[src/rtl/csum_sched_pkg.sv]
// rtl/csum_sched_pkg.sv - shared state encodings and constants for the csum scheduler
package csum_sched_pkg;

    typedef enum logic [1:0] {
        CSUM_S_IDLE  = 2'd0,
        CSUM_S_GRANT = 2'd1,
        CSUM_S_RUN   = 2'd2,
        CSUM_S_DRAIN = 2'd3
    } csum_state_t;

    localparam logic [15:0] CSUM_ERR_DATA = 16'hFFFF;

endpackage

[src/rtl/csum_sched_rr_arbiter.sv]
// rtl/csum_sched_rr_arbiter.sv - combinational round-robin pick starting after last_grant
module rr_arbiter #(
    parameter int N_LANES = 4,
    parameter int LANE_W  = 2
) (
    input  logic [N_LANES-1:0] req,
    input  logic [LANE_W-1:0]  last_grant,
    output logic [N_LANES-1:0] win,
    output logic [LANE_W-1:0]  win_idx
);

    logic              found;
    logic [LANE_W-1:0] idx;

    always_comb begin
        win     = '0;
        win_idx = '0;
        found   = 1'b0;
        idx     = '0;
        for (int i = 1; i <= N_LANES; i++) begin
            idx = LANE_W'((int'(last_grant) + i) % N_LANES);
            if (!found && req[idx]) begin
                found    = 1'b1;
                win[idx] = 1'b1;
                win_idx  = idx;
            end
        end
    end

endmodule

[src/rtl/csum_sched.sv]
// rtl/csum_sched.sv - round-robin scheduler sharing one csum engine among N_LANES lanes
// Optional engine watchdog enabled by defining CSUM_TIMEOUT_EN.
module csum_sched
    import csum_sched_pkg::*;
#(
    parameter int N_LANES        = 4,
    parameter int LANE_W         = 2,
    parameter int TIMEOUT_CYCLES = 4096
) (
    input  logic                  clk,
    input  logic                  rst_n,
    input  logic [N_LANES-1:0]    req,
    input  logic [8*N_LANES-1:0]  req_ksize,
    output logic [N_LANES-1:0]    gnt,
    output logic [LANE_W-1:0]     fifo_sel,
    output logic                  eng_start,
    output logic [7:0]            eng_ksize,
    output logic                  eng_abort,
    input  logic                  eng_done,
    input  logic [15:0]           eng_result,
    output logic                  res_valid,
    input  logic                  res_ready,
    output logic [15:0]           res_data,
    output logic [LANE_W-1:0]     res_tag,
    output logic                  res_err,
    output logic                  busy
);

    if (N_LANES < 2 || N_LANES > 8 || (1 << LANE_W) < N_LANES ||
        TIMEOUT_CYCLES < 2 || TIMEOUT_CYCLES > 65535) begin : g_bad_cfg
        $error("csum_sched: unsupported parameter combination");
    end

    csum_state_t       state;
    logic [LANE_W-1:0] last_grant;
    logic [N_LANES-1:0] win;
    logic [LANE_W-1:0] win_idx;
    logic [7:0]        win_ksize;

    rr_arbiter #(.N_LANES(N_LANES), .LANE_W(LANE_W)) u_arb (
        .req        (req),
        .last_grant (last_grant),
        .win        (win),
        .win_idx    (win_idx)
    );

    always_comb begin
        win_ksize = '0;
        for (int i = 0; i < N_LANES; i++) begin
            if (win_idx == LANE_W'(i)) win_ksize = req_ksize[8*i +: 8];
        end
    end

`ifdef CSUM_TIMEOUT_EN
    logic [15:0] tmo_cnt;
    logic        expire;

    // Counts RUN cycles; expiry lands on the TIMEOUT_CYCLES-th RUN cycle.
    assign expire = (tmo_cnt == 16'(TIMEOUT_CYCLES - 1));

    always_ff @(posedge clk or negedge rst_n) begin
        if (!rst_n)                     tmo_cnt <= '0;
        else if (state == CSUM_S_GRANT) tmo_cnt <= '0;
        else if (state == CSUM_S_RUN)   tmo_cnt <= tmo_cnt + 16'd1;
    end
`endif

    always_ff @(posedge clk or negedge rst_n) begin
        if (!rst_n) begin
            state      <= CSUM_S_IDLE;
            last_grant <= LANE_W'(N_LANES - 1);
            gnt        <= '0;
            fifo_sel   <= '0;
            eng_start  <= 1'b0;
            eng_ksize  <= '0;
            eng_abort  <= 1'b0;
            res_valid  <= 1'b0;
            res_data   <= '0;
            res_tag    <= '0;
            res_err    <= 1'b0;
            busy       <= 1'b0;
        end else begin
            gnt       <= '0;
            eng_start <= 1'b0;
            eng_abort <= 1'b0;
            case (state)
                CSUM_S_IDLE: begin
                    if (|req) begin
                        gnt        <= win;
                        fifo_sel   <= win_idx;
                        eng_ksize  <= win_ksize;
                        eng_start  <= (win_ksize != 8'd0);
                        last_grant <= win_idx;
                        busy       <= 1'b1;
                        state      <= CSUM_S_GRANT;
                    end
                end
                CSUM_S_GRANT: begin
                    // Empty kernel skips the engine and reports a zero sum.
                    if (eng_ksize == 8'd0) begin
                        res_valid <= 1'b1;
                        res_data  <= '0;
                        res_tag   <= fifo_sel;
                        res_err   <= 1'b0;
                        state     <= CSUM_S_DRAIN;
                    end else begin
                        state <= CSUM_S_RUN;
                    end
                end
                CSUM_S_RUN: begin
                    if (eng_done) begin
                        res_valid <= 1'b1;
                        res_data  <= eng_result;
                        res_tag   <= fifo_sel;
                        res_err   <= 1'b0;
                        state     <= CSUM_S_DRAIN;
                    end
`ifdef CSUM_TIMEOUT_EN
                    else if (expire) begin
                        eng_abort <= 1'b1;
                        res_valid <= 1'b1;
                        res_data  <= CSUM_ERR_DATA;
                        res_tag   <= fifo_sel;
                        res_err   <= 1'b1;
                        state     <= CSUM_S_DRAIN;
                    end
`endif
                end
                CSUM_S_DRAIN: begin
                    if (res_ready) begin
                        res_valid <= 1'b0;
                        res_err   <= 1'b0;
                        busy      <= 1'b0;
                        state     <= CSUM_S_IDLE;
                    end
                end
                default: state <= CSUM_S_IDLE;
            endcase
        end
    end

endmodule
[config.mk]
export PLATFORM = ihp-sg13g2
export DESIGN_NAME = csum_sched
export DESIGN_NICKNAME = d
export VERILOG_FILES = /design/src/rtl/csum_sched_pkg.sv /design/src/rtl/csum_sched_rr_arbiter.sv /design/src/rtl/csum_sched.sv
export SDC_FILE = /design/constraint.sdc
export NUM_CORES = 1
export LEC_CHECK = 0
export BUFFER_PORTS_ARGS = -buffer_cell sg13g2_buf_2
export CAP_MARGIN = 20
export CORE_MARGIN = 25
export CORE_UTILIZATION = 50
export DETAILED_ROUTE_END_ITERATION = 8
export PLACE_DENSITY = 0.82
export SYNTH_ARGS = -nofsm -noshare
export SYNTH_HDL_FRONTEND = slang
export SYNTH_HIERARCHICAL = 1
export SYNTH_SLANG_ARGS = --single-unit
[constraint.sdc]
create_clock -name clk -period 1.5 [get_ports clk]
set_clock_uncertainty 0.05 [all_clocks]
set_input_delay 0.3 -clock clk [delete_from_list [all_inputs] [get_ports clk]]
set_output_delay 0.3 -clock clk [all_outputs]
set_load 0.005 [all_outputs]
==> impl_metrics.py, run 1 <==
metrics = {
    "placement": {
        "detailed_place_hpwl_um": 7390,
        "placement.io_buffers": 90,
        "finalWeightedCongestion": 0.603,
    },
    "clocking": {
        "cts-root-buf": "buf_4",
        "path_clk_slew_ns": 0.04,
        "holdBufCountCts": 0,
        "num_cts_buffers": 9,
        "clock-sinks": 39,
        "worst_skew_pair.late_latency_ns": 0.22,
        "clock_tree.buffer_depth": 2,
        "ctsHtreeMaxLevel": 3,
        "cts_tree": "built",
    },
    "floorplan": {
        "dieArea_mm2": 0.0187,
        "tapcells_inserted": 0,
        "core_area_mm2": 0.00715,
        "die_w_um": 137,
        "io-pin-count": 93,
        "num_rows": 22,
        "die_height_um": 137,
        "initial_cell_density_of_the_core": 0.527,
    },
    "critical_path": {
        "critPathMaxStageDelay_ns": 0.25,
        "worst-endpoint-required_ns": 1.55,
        "crit_path_top_delay_cell": "mux4_1",
        "worstPathCellList": "inv_4 -> o21ai_1 -> o21ai_1 -> a221oi_1 -> buf_4 -> buf_2 -> mux4_1 -> nor4_2 -> a21oi_1",
        "start_kind": "flop",
        "timing.critical_path.mode_cell": "o21ai_1",
        "timing.critical_path.buf_inv": 3,
        "type_of_destination_of_the_critical_path": "flop",
        "critical-path-top-delay-family": "compound AO/OA/AOI/OAI gates",
        "critical_path_arrival_ns": 1.44,
        "cp_max_fo": 8,
        "setup.worst_path.class": "flop to flop",
    },
    "timing": {
        "setup-violations-final": 0,
        "slew_viol_final": 0,
        "final-hold-violation-count": 0,
        "timing.final.crit_share": 0.927,
        "fanout_violations": 0,
        "tightestPinTransition_ns": 0.384,
        "relSlewSlack": 0.847,
        "finalHoldWorstSlack_ns": 0.203,
        "finalCriticalPeriod_ns": 1.39,
        "fmax_mhz": 719,
    },
    "yosys": {
        "yosysTopAreaCell": "dfrbpq_1",
        "synth.yosys.seq_area_share": 0.508,
        "synth_xor_xnor_area_share": 0,
        "synth.area.mux_share": 0.149,
        "post_synth_instance_area_mm2": 0.00376,
        "synth_largest_type_area_fraction": 0.508,
        "yosysWarnings": 4,
        "synth.cells.most_frequent": "dfrbpq_1 (39), inv_1 (27), o21ai_1 (27), nand4_1 (16)",
        "syn-mean-instance-area_um2": 19.0,
        "netlist_instances": 198,
        "synth_simple_gate_area_frac": 0.128,
        "compound_gate_fraction_of_synth_area": 0.104,
        "ys_ff_latch": 39,
        "dominant_combinational_cell_family_by_area_after_synthesis": "multiplexers",
        "yosys_most_used_dff": "dfrbpq_1",
        "post-synth-top-count-cell": "dfrbpq_1",
        "post_synth_num_cell_types": 27,
        "synth_top_cells_by_area": "dfrbpq_1 (51%), mux4_1 (8.1%), o21ai_1 (6.5%), mux2_1 (5.8%), nand4_1 (4.6%)",
    },
    "routing": {
        "via_count": 1826,
        "dr.pass1.iters": 4,
        "drt-metal2-wl_um": 4370,
        "wl_um": 8950,
        "detail_route.wl_per_cell_um": 27.1,
        "metal3RoutedLength_um": 4510,
        "drc_errors": 0,
        "dr_wl_metal4_um": 61,
        "number_of_vias_per_cell_after_detailed_routing": 5.53,
        "iteration_0_drc_markers": 119,
        "drtAntennaViolNets": 0,
    },
    "final_layout": {
        "proportion_of_layout_cells_with_a_drive_suffix_above_1": 0.358,
        "area_growth_pct": 30.1,
        "num-nets-final": 387,
        "antennaDiodeCount": 0,
    },
    "min_path": {
        "hold_path_class": "input pin to flop",
    },
    "global_route": {
        "antenna_violations_before_repair": 0,
        "global_route_wire_length_before_repair_um": 13300,
        "first_global_vias": 2006,
        "grt_start_max_net_pins": 9,
        "global_route.overflow_total": 0,
        "grt.total_usage": 0.0661,
    },
    "power_and_ir_drop": {
        "cellPowerDensity_mw_per_mm2": 865,
        "p_leak_uw": 0.176,
        "vdd_ir_drop_max_mv": 8.01,
        "finalPower_uw": 4230,
    },
    "run_status": {
        "status": "finished clean",
    },
    "flow_run": {
        "max_cap_violations": 0,
    },
}
==> cell usage in the layout, fill, tap and decap left out, types with 2 or more instances in the layout <==
cell type	instances
inv_4	2
o21ai_1	27
nor2_1	12
buf_8	2
mux2_1	12
mux2_2	2
nor2b_1	3
tielo	2
nor3_1	4
buf_1	38
a21oi_1	12
nor4_2	3
nand4_1	16
mux4_1	8
nand2b_1	2
and2_1	5
buf_2	96
inv_1	26
dfrbpq_1	38
buf_4	10
==> area by class of cell <==
class	count	area, µm²
multi-input cells	114	1460
clock inverters	1	5.44
repair buffers	137	1210
clock buffers	9	131
fillers	334	2250
inverters	28	165
tie cells	2	14.5
flip-flops and latches	39	1910
==> path summary, 6_finish.rpt <==
kind                                      from      endpoint  slack (ns)  depth (start not counted)
max in group asynchronous                rst_n  eng_ksize[7]        0.80                          3
min in group asynchronous                rst_n   res_data[8]        0.27                          1
worst min-delay path            eng_result[10]  res_data[10]        0.20                          3
worst max register to register   last_grant[0]     eng_start        0.11                          9
worst max-delay path             last_grant[0]     eng_start        0.11                          9
worst min register to register     res_data[2]   res_data[2]        0.25                          2
==> cells by family after synthesis <==
kind of cell | count (synthesis)
simple gates | 50
mux | 22
buf+inv | 44
flops | 39
compound gates | 42
other cells | 1
==> sequential cells by signal, indices dropped and copies added, names as in the netlist <==
| name | count |
|---|---|
| state | 2 |
| busy | 1 |
| res_data | 16 |
| eng_start | 1 |
| res_tag | 2 |
| eng_ksize | 8 |
| fifo_sel | 2 |
| gnt | 4 |
| last_grant | 2 |
| res_valid | 1 |
==> where the power goes <==
group / total [µW] / switching [µW] / internal, µW
logic: 1550 / 697 / 854
registers: 2250 / 198 / 2050
clock network: 436 / 215 / 221
total: 4230 / 1110 / 3120
==> per-stage QoR <==
| step | setup TNS (ns) | setup WS, ns | area (µm²) | std cells | utilization |
|---|---|---|---|---|---|
| 4_1_cts | 0 | 0.00931 | 4790 | 323 | 0.670 |
| 3_3_place_gp | -0.0384 | -0.0384 | 4650 | 313 | 0.651 |
| 6_report | 0 | 0.109 | 4900 | 330 | 0.685 |
| 2_1_floorplan | 0 | 0.0967 | 3770 | 199 | - |
| 5_1_grt | -0.0256 | -0.0256 | 4900 | 330 | 0.685 |
| 3_5_place_dp | -0.0763 | -0.0763 | 4650 | 313 | 0.651 |
==> timing repair <==
action / 4_1_cts / 5_1_grt
setup buffers: 0 / 7
endpoints found under the setup margin: 0 / 8
resized for setup: 0 / 9
==> routing by layer <==
metal   up-vias  GRT usage  part of all wire
Metal2      807      0.146              0.49
Metal3       22      0.121              0.50
Metal1      997          -                 -
Metal4        0          0            0.0068
Metal5        -          0                 0
==> worst reg2reg max path, stage by stage, from the launching register on <==
cell and delay, ns:
dfrbpq_2 0.20, inv_4 0.03, o21ai_1 0.04, o21ai_1 0.07
a221oi_1 0.16, buf_4 0.17, buf_2 0.10, mux4_1 0.25
nor4_2 0.13, a21oi_1 0.09
Power figures use the tool's default switching activity.
==> run 2: changes to the inputs <==
--- a/config.mk
+++ b/config.mk
@@ -8,10 +8,10 @@
 export BUFFER_PORTS_ARGS = -buffer_cell sg13g2_buf_2
 export CAP_MARGIN = 20
 export CORE_MARGIN = 25
-export CORE_UTILIZATION = 50
+export CORE_UTILIZATION = 49
 export DETAILED_ROUTE_END_ITERATION = 8
-export PLACE_DENSITY = 0.82
+export PLACE_DENSITY = 0.81
+export SLEW_MARGIN = 25
 export SYNTH_ARGS = -nofsm -noshare
 export SYNTH_HDL_FRONTEND = slang
-export SYNTH_HIERARCHICAL = 1
 export SYNTH_SLANG_ARGS = --single-unit
==> impl_metrics.py, run 2 <==
metrics = {
    "run_status": {
        "status": "finished clean",
    },
    "clocking": {
        "cts_tree": "built",
        "cts-root-buf": "buf_4",
        "path_clk_slew_ns": 0.04,
        "holdBufCountCts": 0,
        "worst_skew_pair.late_latency_ns": 0.22,
        "clock-sinks": 39,
        "clock_tree.buffer_depth": 2,
        "ctsHtreeMaxLevel": 3,
        "num_cts_buffers": 9,
    },
    "yosys": {
        "post-synth-top-count-cell": "dfrbpq_1",
        "ys_ff_latch": 39,
        "post_synth_num_cell_types": 28,
        "synth.cells.most_frequent": "dfrbpq_1 (39), o21ai_1 (23), inv_1 (20), nand3_1 (17), mux2_1 (12)",
        "synth_largest_type_area_fraction": 0.518,
        "post_synth_instance_area_mm2": 0.00369,
        "yosysTopAreaCell": "dfrbpq_1",
        "syn-mean-instance-area_um2": 19.7,
        "yosysWarnings": 1,
        "yosys_most_used_dff": "dfrbpq_1",
        "netlist_instances": 187,
        "synth_top_cells_by_area": "dfrbpq_1 (52%), mux4_1 (9.3%), mux2_1 (5.9%), o21ai_1 (5.7%), nand3_1 (4.2%)",
        "synth.yosys.seq_area_share": 0.518,
    },
    "final_layout": {
        "layout.cells.most_common": "buf_2",
        "num-nets-final": 360,
        "filler_cell_count": 339,
        "largest_register_ffs": 16,
        "finish.instance_area_mm2": 0.00464,
        "top_library_cells_by_usage_in_the_layout_fill_and_taps_aside": "buf_2 (93), dfrbpq_1 (39), o21ai_1 (23), buf_1 (23), inv_1 (21)",
        "largest_register": "res_data",
        "antennaDiodeCount": 0,
        "top_regs": "res_data: 16 flops, eng_ksize: 8 flops, gnt: 4 flops",
        "area_growth_pct": 25.9,
        "proportion_of_layout_cells_with_a_drive_suffix_above_1": 0.356,
    },
    "critical_path": {
        "reg2reg_setup_slack_ns": 0.14,
        "worst_r2r_startpoint": "eng_ksize[1]",
        "setup.worst_path.class": "flop to flop",
        "regToRegEndpoint": "res_data[10]",
        "startpoint": "eng_ksize[1]",
        "worst-endpoint-required_ns": 1.53,
        "worst-r2r-cell-count": 7,
        "cp_max_fo": 8,
        "critical_path_arrival_ns": 1.40,
        "start_kind": "flop",
        "type_of_destination_of_the_critical_path": "flop",
    },
    "timing": {
        "final-hold-violation-count": 0,
        "fmax_mhz": 733,
        "finalHoldWorstSlack_ns": 0.196,
        "tightestPinTransition_ns": 0.336,
        "finalCriticalPeriod_ns": 1.36,
        "totalNegativeSetupSlack_ns": 0,
        "final.setup.worst_slack_ns": 0.136,
        "relSlewSlack": 0.866,
        "rsz0062_at_grt": "no",
        "fanout_violations": 0,
        "timing.final.crit_share": 0.909,
        "setup-violations-final": 0,
        "slew_viol_final": 0,
    },
    "power_and_ir_drop": {
        "vdd_ir_drop_max_mv": 10.9,
        "finalPower_uw": 4070,
        "cellPowerDensity_mw_per_mm2": 876,
        "clockPowerShare": 0.106,
        "cellInternalPower_uw": 3080,
        "switching_share": 0.244,
        "power.sequential.fraction": 0.548,
        "p_leak_uw": 0.190,
        "pwr-share-comb": 0.346,
        "net_switching_power_of_the_design_uw": 992,
    },
    "floorplan": {
        "num_rows": 22,
        "die_height_um": 137,
        "io-pin-count": 93,
        "die_w_um": 137,
        "tapcells_inserted": 0,
        "core_area_mm2": 0.00715,
        "dieArea_mm2": 0.0187,
        "initial_cell_density_of_the_core": 0.516,
    },
    "min_path": {
        "timing.hold.worst_path_depth": 3,
        "timing.hold.worst_endpoint": "res_data[2]",
        "hold_path_class": "input pin to flop",
        "hold_start": "eng_result[2]",
    },
    "flow_run": {
        "max_cap_violations": 0,
    },
    "routing": {
        "drc_errors": 0,
        "number_of_vias_per_cell_after_detailed_routing": 5.58,
        "iteration_0_drc_markers": 103,
        "via_count": 1690,
        "dr.pass1.iters": 4,
        "detail_route.wl_per_cell_um": 27.5,
        "drtAntennaViolNets": 0,
        "wl_um": 8340,
    },
    "placement": {
        "finalWeightedCongestion": 0.587,
        "placement.io_buffers": 90,
        "detailed_place_hpwl_um": 7180,
        "postPlaceCellArea_mm2": 0.00450,
        "place_worst_setup_slack_ns": 0.0827,
    },
    "global_route": {
        "antenna_violations_before_repair": 0,
        "global_route_wire_length_before_repair_um": 12000,
        "grt_start_max_net_pins": 9,
        "grt.total_usage": 0.0605,
        "global_route.overflow_total": 0,
        "first_global_vias": 1789,
    },
}
[run 2: changes by cell type after synthesis, moves of 3 or more]
| cell | before | now |
|---|---|---|
| buf_2 | 0 | 3 |
| a21oi_1 | 12 | 4 |
| o21ai_1 | 27 | 23 |
| nand3_1 | 1 | 17 |
| nand2_1 | 2 | 7 |
| nor2_1 | 12 | 8 |
| buf_4 | 5 | 2 |
| buf_1 | 6 | 2 |
| nor4_1 | 3 | 9 |
| nand4_1 | 16 | 0 |
| inv_1 | 27 | 20 |
| nand2b_1 | 2 | 5 |
| nor3_1 | 4 | 1 |
[run 2: worst max path at each step]
stage          slack, ns  cells past startpoint            to
2_1_floorplan       0.27                      6  eng_ksize[3]
3_3_place_gp        0.14                      7  eng_ksize[7]
3_5_place_dp        0.08                      7   res_data[3]
4_1_cts             0.07                      7  res_data[10]
5_1_grt            0.005                      7   res_data[3]
6_report            0.14                      7  res_data[10]
[run 2: power groups by stage]
stage | Combinational (µW) | Sequential [µW] | Clock [µW]
after global routing | 1540 | 2270 | 480
final | 1410 | 2230 | 431
after floorplan | 968 | 2220 | 0
after detailed placement | 1420 | 2250 | 0
after CTS | 1420 | 2240 | 447
after global placement | 1380 | 2230 | 0
[run 2: area by class of cell]
class	count	area (µm²)	share of cell area
Clock buffer	9	131	0.0281
Clock inverter	1	5.44	0.00117
Inverter	20	109	0.0234
Multi-Input combinational cell	114	1430	0.309
Sequential cell	39	1910	0.411
Tie cell	2	14.5	0.00313
Timing Repair Buffer	118	1040	0.224
[run 2: what timing repair did]
item,4_1_cts,5_1_grt
gates resized for setup,0,2
setup buffers,0,0
setup endpoints to repair,0,6
[run 2: metal layers]
| metal | global-route usage | wire (µm) | share of wire | up-vias |
|---|---|---|---|---|
| Metal5 | 0 | 0 | 0 | - |
| Metal4 | 0 | 44 | 0.0053 | 0 |
| Metal3 | 0.114 | 4520 | 0.54 | 21 |
| Metal2 | 0.129 | 3780 | 0.45 | 743 |
| Metal1 | - | - | - | 926 |
[run 2: through the flow]
| stage | cells | util |
|---|---|---|
| after floorplan | 188 | - |
| after CTS | 303 | 0.649 |
| after global routing | 303 | 0.650 |
| after detailed placement | 293 | 0.630 |
| after global placement | 291 | 0.628 |
| final | 303 | 0.650 |
[run 2: cells by family after synthesis]
kind of cell,share of synthesized area
flops,0.518
simple gates,0.156
buf+inv,0.0930
mux,0.152
other cells,0.00197
compound gates,0.0787
[run 2: worst max-delay path, stage by stage, from the launching register on]
cell      delay (ns)
dfrbpq_1        0.20
nor4_1          0.17
and4_2          0.24
nand2b_2        0.14
buf_2           0.10
buf_1           0.15
nand3_1         0.11
o21ai_1         0.06
==> run 3: changes to the inputs <==
--- a/config.mk
+++ b/config.mk
@@ -10,6 +10,7 @@
 export CORE_MARGIN = 25
 export CORE_UTILIZATION = 49
 export DETAILED_ROUTE_END_ITERATION = 8
+export MAX_ROUTING_LAYER = Metal4
 export PLACE_DENSITY = 0.81
 export SLEW_MARGIN = 25
 export SYNTH_ARGS = -nofsm -noshare
==> impl_metrics.py, run 3 (synthesis results as in run 2) <==
metrics = {
    "final_layout": {
        "proportion_of_layout_cells_with_a_drive_suffix_above_1": 0.356,
        "multi_input_area_mm2": 0.00143,
        "largest_register_ffs": 16,
        "ff_latch_area_mm2": 0.00191,
        "antennaDiodeCount": 0,
        "largest_register": "res_data",
        "top_regs": "res_data: 16 flops, eng_ksize: 8 flops, gnt: 4 flops",
        "area_growth_pct": 25.9,
        "num-nets-final": 360,
        "filler_cell_count": 339,
        "top_library_cells_by_usage_in_the_layout_fill_and_taps_aside": "buf_2 (93), dfrbpq_1 (39), o21ai_1 (23), buf_1 (23), inv_1 (21)",
        "layout.cells.most_common": "buf_2",
    },
    "global_route": {
        "grt_start_max_net_pins": 9,
        "grt.total_usage": 0.0841,
        "global_route_wire_length_before_repair_um": 12100,
        "antenna_violations_before_repair": 0,
        "global_route.overflow_total": 0,
        "first_global_vias": 1796,
    },
    "floorplan": {
        "tapcells_inserted": 0,
        "die_w_um": 137,
        "num_rows": 22,
        "io-pin-count": 93,
        "core_area_mm2": 0.00715,
        "die_height_um": 137,
        "dieArea_mm2": 0.0187,
        "initial_cell_density_of_the_core": 0.516,
    },
    "placement": {
        "placement.io_buffers": 90,
        "finalWeightedCongestion": 0.735,
        "detailed_place_hpwl_um": 7180,
    },
    "timing": {
        "setup-violations-final": 0,
        "rsz0062_at_grt": "no",
        "tightestPinTransition_ns": 0.326,
        "finalHoldWorstSlack_ns": 0.198,
        "final-hold-violation-count": 0,
        "relSlewSlack": 0.870,
        "totalNegativeSetupSlack_ns": 0,
        "fanout_violations": 0,
        "finalCriticalPeriod_ns": 1.36,
        "fmax_mhz": 738,
        "timing.final.crit_share": 0.903,
        "slew_viol_final": 0,
    },
    "clocking": {
        "cts_tree": "built",
        "path_clk_slew_ns": 0.04,
        "postCtsSetupRepairBufs": 0,
        "clock_tree.buffer_depth": 2,
        "worst_skew_pair.late_latency_ns": 0.22,
        "num_cts_buffers": 9,
        "clock-sinks": 39,
        "cts-root-buf": "buf_4",
        "ctsHtreeMaxLevel": 3,
    },
    "routing": {
        "detail_route.wl_per_cell_um": 27.5,
        "drtAntennaViolNets": 0,
        "metal3RoutedLength_um": 4540,
        "drc_errors": 0,
        "number_of_vias_per_cell_after_detailed_routing": 5.63,
        "wl_um": 8320,
        "dr_wl_metal4_um": 91,
        "drt-metal2-wl_um": 3690,
        "dr.pass1.iters": 4,
        "via_count": 1706,
        "iteration_0_drc_markers": 90,
    },
    "power_and_ir_drop": {
        "clockPowerShare": 0.106,
        "pwr-share-comb": 0.346,
        "finalPower_uw": 4070,
        "switching_share": 0.244,
        "cellPowerDensity_mw_per_mm2": 876,
        "cellInternalPower_uw": 3080,
        "p_leak_uw": 0.190,
        "net_switching_power_of_the_design_uw": 992,
        "power.sequential.fraction": 0.548,
        "vdd_ir_drop_max_mv": 10.9,
    },
    "min_path": {
        "hold_path_class": "input pin to flop",
        "timing.hold.worst_endpoint": "res_data[2]",
        "hold_start": "eng_result[2]",
        "timing.hold.worst_path_depth": 3,
    },
    "critical_path": {
        "reg2reg_setup_slack_ns": 0.14,
        "cp_max_fo": 8,
        "regToRegEndpoint": "res_data[10]",
        "worst_r2r_startpoint": "eng_ksize[1]",
        "type_of_destination_of_the_critical_path": "flop",
        "setup.worst_path.class": "flop to flop",
        "worst-r2r-cell-count": 7,
        "start_kind": "flop",
        "critical_path_arrival_ns": 1.40,
        "worst-endpoint-required_ns": 1.55,
    },
    "run_status": {
        "status": "finished clean",
    },
    "flow_run": {
        "max_cap_violations": 0,
    },
}
-- run 3: worst max-delay path, cell delays in order, from the launching register on --
cell      delay [ns]
dfrbpq_1        0.20
nor4_1          0.17
and4_2          0.24
nand2b_2        0.14
buf_2           0.10
buf_1           0.15
buf_1           0.12
o21ai_1         0.07
-- run 3: per-layer routing --
metal | global-route usage | vias up | part of all wire
Metal1 | - | 924 | -
Metal2 | 0.130 | 755 | 0.44
Metal3 | 0.114 | 27 | 0.55
Metal4 | 0 | 0 | 0.011
Metal5 | - | - | 0
-- run 3: how the worst max path moves through the flow --
| stage | from | end | cells after the start |
|---|---|---|---|
| after floorplan | req[3] | eng_ksize[3] | 6 |
| after global placement | req[3] | eng_ksize[7] | 7 |
| after detailed placement | eng_ksize[1] | res_data[3] | 7 |
| after CTS | eng_ksize[1] | res_data[10] | 7 |
| after global routing | eng_ksize[1] | res_data[3] | 7 |
| final | eng_ksize[1] | res_data[10] | 7 |
-- run 3: power groups by stage --
stage	registers [µW]	clock network (µW)	logic (µW)
floorplan	2220	0	968
global placement	2230	0	1380
detailed placement	2250	0	1420
CTS	2240	447	1420
global route	2270	480	1540
finish	2230	432	1410
-- run 3: cell type report --
| cell class | instances | area share |
|---|---|---|
| clock buffer | 9 | 0.0281 |
| timing repair buffer | 118 | 0.224 |
| sequential | 39 | 0.411 |
| inverter | 20 | 0.0234 |
| tie | 2 | 0.00313 |
| multi-input combinational | 114 | 0.309 |
| clock inverter | 1 | 0.00117 |
-- run 3: what timing repair did --
item | 4_1_cts | 5_1_grt
setup endpoints to repair | 0 | 6
resized for setup | 0 | 2
hold buffers | 0 | 0
-- run 3: stage by stage --
stage	cells	cell area [µm²]	setup slack (ns)	util
6_report	303	4640	0.145	0.650
5_1_grt	303	4640	0.00428	0.650
4_1_cts	303	4640	0.0716	0.649
3_5_place_dp	293	4500	0.0827	0.630
3_3_place_gp	291	4490	0.137	0.628
2_1_floorplan	188	3690	0.267	-
